[config.mk]
export PLATFORM = asap7
export DESIGN_NAME = kcpsm6_io_ports
export DESIGN_NICKNAME = d
export VERILOG_FILES = /design/src/rtl/kcpsm6_io_ports.sv
export SDC_FILE = /design/constraint.sdc
export NUM_CORES = 1
export LEC_CHECK = 0
export BUFFER_PORTS_ARGS = -buffer_cell BUFx2_ASAP7_75t_R
export CORE_MARGIN = 1.2
export CORE_UTILIZATION = 57
export CORNER = TC
export CTS_BUF_LIST = BUFx2_ASAP7_75t_R BUFx4_ASAP7_75t_R BUFx8_ASAP7_75t_R
export CTS_CLUSTER_SIZE = 8
export DETAILED_ROUTE_END_ITERATION = 8
export GPL_TIMING_DRIVEN = 0
export PLACE_DENSITY = 0.83
export SETUP_SLACK_MARGIN = 50.0
export SLEW_MARGIN = 20
export SYNTH_ARGS = -nofsm -noshare
export SYNTH_HDL_FRONTEND = slang
export SYNTH_SLANG_ARGS = --single-unit
[constraint.sdc]
# times in ps, capacitances in fF
create_clock -name clk -period 280 [get_ports clk]
set_input_delay 42 -clock clk [delete_from_list [all_inputs] [get_ports clk]]
set_output_delay 42 -clock clk [all_outputs]
set_load 1 [all_outputs]
[src/rtl/kcpsm6_io_ports.sv]
// Port-mapped I/O block for the KCPSM6 bus: synchronised input channels with change flags,
// write-1-to-clear status, interrupt mask with level irq, and strobed output registers.
module kcpsm6_io_ports #(
  parameter int         NUM_IN      = 4,
  parameter int         IN_WIDTH    = 2,
  parameter int         NUM_OUT     = 1,
  parameter logic [7:0] IN_BASE     = 8'h01,
  parameter logic [7:0] OUT_BASE    = 8'h05,
  parameter logic [7:0] STAT_ADDR   = 8'h10,
  parameter logic [7:0] MASK_ADDR   = 8'h11,
  parameter int         SYNC_STAGES = 2
) (
  input  logic                         clk,
  input  logic                         rdl_n,
  input  logic [7:0]                   port_id,
  input  logic                         write_strobe,
  input  logic                         k_write_strobe,
  input  logic                         read_strobe,
  input  logic [7:0]                   out_port,
  output logic [7:0]                   in_port,
  input  logic [NUM_IN*IN_WIDTH-1:0]   in_data,
  output logic [NUM_OUT*8-1:0]         out_data,
  output logic [NUM_OUT-1:0]           out_wr,
  output logic                         irq
);

  localparam int DW = NUM_IN * IN_WIDTH;

  function automatic bit f_overlap(input int a, input int na, input int b, input int nb);
    return (a < b + nb) && (b < a + na);
  endfunction

  localparam bit ADDR_CLASH =
      f_overlap(int'(IN_BASE),   NUM_IN,  int'(OUT_BASE),  NUM_OUT) ||
      f_overlap(int'(IN_BASE),   NUM_IN,  int'(STAT_ADDR), 1)       ||
      f_overlap(int'(IN_BASE),   NUM_IN,  int'(MASK_ADDR), 1)       ||
      f_overlap(int'(OUT_BASE),  NUM_OUT, int'(STAT_ADDR), 1)       ||
      f_overlap(int'(OUT_BASE),  NUM_OUT, int'(MASK_ADDR), 1)       ||
      f_overlap(int'(STAT_ADDR), 1,       int'(MASK_ADDR), 1);

  localparam bit PARAM_RANGE_BAD =
      (NUM_IN < 1) || (NUM_IN > 8) || (IN_WIDTH < 1) || (IN_WIDTH > 8) ||
      (NUM_OUT < 1) || (NUM_OUT > 8) || (SYNC_STAGES < 2) || (SYNC_STAGES > 3);

  if (ADDR_CLASH) begin : g_addr_clash
    $error("kcpsm6_io_ports: IN/OUT/STAT/MASK port address ranges overlap");
  end
  if (PARAM_RANGE_BAD) begin : g_param_range
    $error("kcpsm6_io_ports: parameter out of supported range");
  end

  logic [DW-1:0]      r_sync [SYNC_STAGES];
  logic [DW-1:0]      r_prev;
  logic [2:0]         r_prime_cnt;
  logic [NUM_IN-1:0]  r_flags;
  logic [NUM_IN-1:0]  r_mask;
  logic               r_irq;
  logic [7:0]         r_in_port;
  logic [NUM_OUT*8-1:0] r_out;
  logic [NUM_OUT-1:0] r_wr;

  logic [DW-1:0]      w_sync;
  logic               w_prime;
  logic [NUM_IN-1:0]  w_change;
  logic [NUM_IN-1:0]  w_clr;
  logic               w_stat_wr;
  logic               w_mask_wr;
  logic [NUM_OUT-1:0] w_wr;
  logic [7:0]         w_rd;

  assign w_sync    = r_sync[SYNC_STAGES-1];
  // Compare stays off until the chain and prev both hold post-reset samples.
  assign w_prime   = (r_prime_cnt == 3'(SYNC_STAGES + 1));
  assign w_stat_wr = write_strobe && (port_id == STAT_ADDR);
  assign w_mask_wr = write_strobe && (port_id == MASK_ADDR);
  assign w_clr     = w_stat_wr ? out_port[NUM_IN-1:0] : {NUM_IN{1'b0}};

  for (genvar j = 0; j < NUM_OUT; j++) begin : g_out_dec
    localparam logic [7:0] ADDR  = 8'(int'(OUT_BASE) + j);
    localparam logic [3:0] KADDR = 4'(int'(OUT_BASE[3:0]) + j);
    assign w_wr[j] = (write_strobe   && (port_id == ADDR)) ||
                     (k_write_strobe && (port_id[3:0] == KADDR));
  end

  // Per-channel change detection between synchronised sample and its delayed copy
  always_comb begin
    w_change = {NUM_IN{1'b0}};
    for (int i = 0; i < NUM_IN; i++) begin
      w_change[i] = w_prime && (w_sync[i*IN_WIDTH +: IN_WIDTH] != r_prev[i*IN_WIDTH +: IN_WIDTH]);
    end
  end

  // Read data mux; address ranges are disjoint so the terms can be OR-ed
  always_comb begin
    w_rd = 8'h00;
    for (int i = 0; i < NUM_IN; i++) begin
      w_rd = w_rd | ((port_id == 8'(int'(IN_BASE) + i)) ? 8'(w_sync[i*IN_WIDTH +: IN_WIDTH]) : 8'h00);
    end
    w_rd = w_rd | ((port_id == STAT_ADDR) ? 8'(r_flags) : 8'h00);
    w_rd = w_rd | ((port_id == MASK_ADDR) ? 8'(r_mask)  : 8'h00);
  end

  // Input synchroniser, previous-value stage and prime counter
  always_ff @(posedge clk or negedge rdl_n) begin
    if (!rdl_n) begin
      for (int s = 0; s < SYNC_STAGES; s++) r_sync[s] <= '0;
      r_prev      <= '0;
      r_prime_cnt <= 3'd0;
    end else begin
      r_sync[0] <= in_data;
      for (int s = 1; s < SYNC_STAGES; s++) r_sync[s] <= r_sync[s-1];
      r_prev <= w_sync;
      if (!w_prime) r_prime_cnt <= r_prime_cnt + 3'd1;
    end
  end

  // Status flags (set beats clear), mask, irq and registered read data
  always_ff @(posedge clk or negedge rdl_n) begin
    if (!rdl_n) begin
      r_flags   <= {NUM_IN{1'b0}};
      r_mask    <= {NUM_IN{1'b0}};
      r_irq     <= 1'b0;
      r_in_port <= 8'h00;
    end else begin
      r_flags   <= (r_flags & ~w_clr) | w_change;
      if (w_mask_wr) r_mask <= out_port[NUM_IN-1:0];
      r_irq     <= |(r_flags & r_mask);
      r_in_port <= w_rd;
    end
  end

  // Output registers and their one-cycle write pulses
  always_ff @(posedge clk or negedge rdl_n) begin
    if (!rdl_n) begin
      r_out <= '0;
      r_wr  <= {NUM_OUT{1'b0}};
    end else begin
      r_wr <= w_wr;
      for (int j = 0; j < NUM_OUT; j++) begin
        if (w_wr[j]) r_out[j*8 +: 8] <= out_port;
      end
    end
  end

  assign in_port  = r_in_port;
  assign out_data = r_out;
  assign out_wr   = r_wr;
  assign irq      = r_irq;

  kcpsm6_io_ports_chk u_chk (
    .clk          (clk),
    .rdl_n        (rdl_n),
    .write_strobe (write_strobe),
    .read_strobe  (read_strobe)
  );

endmodule

// Bus protocol checker: KCPSM6 never issues INPUT and OUTPUT strobes together.
module kcpsm6_io_ports_chk (
  input logic clk,
  input logic rdl_n,
  input logic write_strobe,
  input logic read_strobe
);
  a_no_rd_wr: assert property (@(posedge clk) disable iff (!rdl_n) !(write_strobe && read_strobe));
endmodule

==> impl_metrics.tcl, run 1 <==
set metrics [dict create \
    regArea_um2 18.6 \
    setup_violations 0 \
    worst_path_dominant_cell_family "flip-flops" \
    holdWs_ps 6.55 \
    netlist_instances 189 \
    gr-usage-all-layers_pct 6.68 \
    hold_violations 0 \
    synth_largest_area_cell "DFFASRHQNx1" \
    critical_path_required_ps 238 \
    async_flop_share_pct 100 \
    whs_path_depth 4 \
    clock_latency_ps 58 \
    p_leak_nw 25.4 \
    drt-total-wl_um 477 \
    drive_above_1_share_pct 33.9 \
    yosysMostFrequentCell "DFFASRHQNx1" \
    worst_slack_ps 80.1 \
    fin_crit_sh_pct 71.4 \
    grt_max_degree 50 \
    cts_buffers 5 \
    first_pass_iters 3 \
    synth_warnings 1 \
    dpl_cell_area_um2 37.1 \
    grt_pass1_vias 1985 \
    cp.depth 2 \
    initial_utilization_pct 59.8 \
    synth.distinct_cells 27 \
    syn_to_final_growth_pct 28.5 \
    cap_violations 0 \
    worstPathMaxFanout 2 \
    vias_per_cell 5.51 \
    synth_seq_cells 49 \
    period_needed_ps 200 \
    gr-total-overflow 0 \
    arrival_ps 158 \
    worstPathBufferInverterCount 2 \
    r2r.worst_path.cells 4 \
    core_area_um2 50.8 \
    crit_chain "INVx1, BUFx2" \
    critPathSlowestCell "DFFASRHQNx1" \
    finalMaxSlewViolations 0 \
    p_int_uw 236 \
    wl_per_cell_um 1.33 \
    hold_buffers 18 \
    switchingPower_uw 107 \
    portBuffers 41 \
    worstHoldStart "out_port[2]" \
    fillCellCount 254 \
    finish.instance_area_um2 39.1 \
    post-synth-top-area-fraction_pct 61.1 \
    clkPwrFrac_pct 26.7 \
    ir_worst_vdd_mv 2.07 \
    startpoint "out_data[1]" \
    avgSynthCellArea_um2 0.161 \
    clock_path_buffers 2 \
    wl_m2_um 153 \
    dp_slack_ps 34.4 \
    worst_pin_slew_ps 215 \
    wl_m3_um 245 \
    ys_seq_area_share_pct 61.1 \
    wl_m4_um 47 \
    core.rowCount 26 \
    path_class "flip-flop to primary output" \
    pwr-share-comb_pct 19.6 \
    tns_ps 0 \
    cts_num_sinks 49 \
    finClkSkew_ps 5.89 \
    ys.flop_type "DFFASRHQNx1" \
    grt_pass1_wl_um 830 \
    drt_iter0_markers 60 \
    power.density_nw_per_um2 8790 \
    htree_levels 2 \
    clk_pin_slew_ps 44 \
    ys_top_cells_by_count "DFFASRHQNx1, INVx1, OR3x1, OA21x2, AO21x1" \
    n_antenna_cell 0 \
    cts_root_buf "BUFx2" \
    critical_path.max_stage_delay_ps 64 \
    seqPwrFrac_pct 53.7 \
    remaining_drc_errors 0 \
    switching_share_pct 31.2 \
    max_freq_mhz 5000 \
    rsz0062_at_grt "false" \
    vias 1977 \
    die_h_um 9.70 \
    synthesis.area_um2 30.4 \
    multi_input_area_um2 9.17 \
    status "finished, final reports clean" \
    hpwl_um 370 \
    die_x_um 9.70 \
    ant_nets 0 \
    ys_top_cells_by_area "DFFASRHQNx1, INVx1, OR3x1" \
    die_area_um2 94.1 \
    cts-resized-gates 0 \
    endpoint_kind "primary output" \
    highest_layer "M5" \
    fin_nets 335 \
    cts_tree "done" \
    maxSlewHeadroom_pct 32.8 \
    r2r-start "r_prime_cnt[0]" \
    fin_util_pct 76.9 \
    ios 47 \
    gp_congestion 0.540 \
    start_kind "flip-flop" \
    cts_setup_buffers 0 \
    hp-class "input pin to flip-flop" \
]
-- cells in the final DEF, fill, tap and decap left out, types with 6 or more instances in the layout --
cell type,synthesis,final
BUFx2,6,70
INVx1,42,42
NOR2x1,6,6
DFFASRHQNx1,49,49
OA21x2,11,11
AO21x1,9,9
OAI21x1,6,6
TIEHIx1,1,49
XNOR2x2,8,8
NAND2x1,8,8
OR3x1,16,16
-- layer usage --
metal | global-route usage, % | vias up
M7 | 0 | -
M6 | 0 | 0
M5 | 3.48 | 0
M4 | 3.23 | 32
M3 | 14.0 | 100
M2 | 11.9 | 1071
M1 | - | 774
-- registers in the layout, indices dropped and copies added, names as in the netlist --
signal / count
r_prime_cnt: 3
out_data: 8
out_wr: 1
r_prev: 8
r_flags: 4
irq: 1
w_sync: 8
in_port: 4
r_mask: 4
r_sync: 8
-- tightest hold or removal path: cells and delay by family --
family	cells	cell delay (ps)
AOI/OAI and AO/OA	1	13
and+or+nand+nor	1	7
buffers and inverters	2	25
-- worst paths after layout --
kind | to | slack [ps]
min in group asynchronous | out_wr | 15
setup / recovery | out_data[1] | 80
setup reg to reg | r_flags[2] | 88
hold reg to reg | w_sync[2] | 45
max in group asynchronous | r_prev[4] | 214
hold / removal | r_flags[2] | 7
-- area by class of cell --
type / instances / share of cell area (%)
Tie cell: 53 / 5.93
Multi-Input combinational cell: 87 / 23.5
Buffer: 8 / 1.72
Inverter: 43 / 4.85
Tap cell: 52 / 3.88
Clock buffer: 5 / 0.933
Clock inverter: 3 / 0.672
Timing Repair Buffer: 59 / 11.0
Sequential cell: 49 / 47.5
-- power groups by stage --
stage	registers [mW]	clock network [mW]	logic [mW]
detailed placement	0.191	0	0.0632
floorplan	0.190	0	0.0389
global route	0.185	0.0985	0.0718
finish	0.184	0.0917	0.0675
CTS	0.184	0.0936	0.0675
global placement	0.190	0	0.0624
-- per-stage QoR --
stage          cells  total power, mW
5_1_grt          359            0.356
2_1_floorplan    240            0.228
4_1_cts          359            0.346
6_report         359            0.343
3_5_place_dp     333            0.254
3_3_place_gp     333            0.253
-- cell families after synthesis --
family | Yosys count | share of synthesized area (%)
AOI/OAI and AO/OA | 33 | 11.5
DFF | 49 | 61.1
xor gates and xnor gates | 8 | 4.22
other | 2 | 0.288
and+or+nand+nor | 46 | 14.5
buffers and inverters | 51 | 8.44
No activity file was read; power rests on OpenSTA's default activity.
==> run 2: changes to the inputs <==
- CORE_UTILIZATION: 57 -> 51
- PLACE_DENSITY: 0.83 -> 0.79
- clock period: 280 -> 172 ps (I/O delays scaled with it)
==> run 2 against run 1 <==
  * The run now ends with negative setup slack unresolved
  * Global-route usage grew 0.53 points
  * Core utilization shrank 1.1 points
  * Critical endpoint is now out_data[5]
  * Wire length grew 28%
  * Count of clock-buffer cells in the layout grew 1
==> impl_metrics.tcl, run 2 (synthesis results as in run 1) <==
set metrics [dict create \
    status "finished with violations" \
    violations "negative setup slack" \
    worst_pin_slew_ps 205 \
    die_x_um 10.1 \
    arrival_ps 159 \
    critical_path_required_ps 146 \
    finish.instance_area_um2 44.0 \
    hold_violations 0 \
    dp_slack_ps -55.4 \
    hp-class "input pin to async pin" \
    ios 47 \
    gp_congestion 0.545 \
    syn_to_final_growth_pct 44.6 \
    gr-total-overflow 0 \
    ant_nets 0 \
    worst_slack_ps -13.0 \
    clk_pin_slew_ps 43 \
    p_leak_nw 32.7 \
    cts_buffers 5 \
    fin_nets 372 \
    die_h_um 10.1 \
    dpl_cell_area_um2 37.3 \
    cts_num_sinks 49 \
    gr-usage-all-layers_pct 7.21 \
    htree_levels 2 \
    endpoint_kind "primary output" \
    worstPathMaxFanout 2 \
    drt-total-wl_um 610 \
    drt_iter0_markers 35 \
    fin_crit_sh_pct 108 \
    cts_root_buf "BUFx2" \
    clock_path_buffers 2 \
    final_cells 400 \
    fin_util_pct 75.8 \
    cap_violations 0 \
    portBuffers 41 \
    drive_above_1_share_pct 42.7 \
    final_cell_mix "BUFx2, DFFASRHQNx1, TIEHIx1" \
    max_freq_mhz 5400 \
    dp_cells 337 \
    grt_pass1_vias 2166 \
    n_antenna_cell 0 \
    start_kind "flip-flop" \
    final_common_cell "BUFx2" \
    core_area_um2 58.0 \
    die_area_um2 102 \
    remaining_drc_errors 0 \
    first_pass_iters 3 \
    wl_per_cell_um 1.53 \
    holdWs_ps 1.44 \
    power.density_nw_per_um2 14100 \
    grt_max_degree 50 \
    vias_per_cell 5.53 \
    setup_violations 16 \
    path_class "flip-flop to primary output" \
    initial_utilization_pct 52.4 \
    core.rowCount 28 \
    hpwl_um 369 \
    grt_pass1_wl_um 941 \
    finalMaxSlewViolations 0 \
    period_needed_ps 185 \
    finClkSkew_ps 5.81 \
    vias 2213 \
    rsz0062_at_grt "true" \
    cts_tree "done" \
    ir_worst_vdd_mv 3.98 \
    maxSlewHeadroom_pct 36.0 \
    clock_latency_ps 58 \
]
[run 2: cell types whose count changed in the layout (fill, tap and decap cells not counted), sizes merged]
cell,change
BUF,+37
INV,-1
NOR2,+1
[run 2: what timing repair did]
item	4_1_cts	5_1_grt
resized for setup	41	7
gates cloned	2	0
setup endpoints to repair	39	40
hold buffers	28	6
setup buffers	14	5
pin swaps	13	13
hold endpoints to repair	12	6
[run 2: report_power, final]
part	internal, mW	switching, mW
logic	0.0899	0.0663
clock network	0.0546	0.107
registers	0.290	0.00992
[run 2: final timing paths]
kind | start | to | slack, ps | depth (start not counted)
worst max register to register | r_prime_cnt[1] | r_flags[2] | -4 | 4
max in group asynchronous | rdl_n | r_prev[5] | 127 | 1
worst min register to register | r_sync[9] | w_sync[1] | 43 | 1
worst max-delay path | out_data[5] | out_data[5] | -13 | 2
min in group clk | write_strobe | r_flags[1] | 4 | 3
worst min-delay path | rdl_n | r_prime_cnt[1] | 1 | 1
[run 2: worst max-delay path: stages, from the launching register on]
cell and delay (ps):
DFFASRHQNx1 65, INVx1 17, BUFx3 20
[run 2: layer usage]
layer	routed length, um	up-vias	track usage, %
M2	186	1191	13.8
M7	0	-	0
M4	64	35	3.10
M5	36	0	2.98
M6	0	0	0
M3	323	139	15.3
M1	-	848	-
[run 2: through the flow]
stage               total power [mW]  TNS (ps)
floorplan                      0.372      -177
global placement               0.412      -618
detailed placement             0.413      -638
CTS                            0.601     -97.8
global route                   0.637      -224
finish                         0.618     -99.5
[run 2: layout make-up]
| cell class | instances | area [um^2] |
|---|---|---|
| flip-flops and latches | 49 | 18.6 |
| fillers | 268 | 14.0 |
| multi-input cells | 88 | 9.77 |
| repair buffers | 95 | 8.24 |
| tie cells | 53 | 2.32 |
| inverters | 43 | 1.92 |
| well taps | 56 | 1.63 |
| plain buffers | 8 | 0.802 |
| clock buffers | 6 | 0.539 |
| clock inverters | 2 | 0.160 |
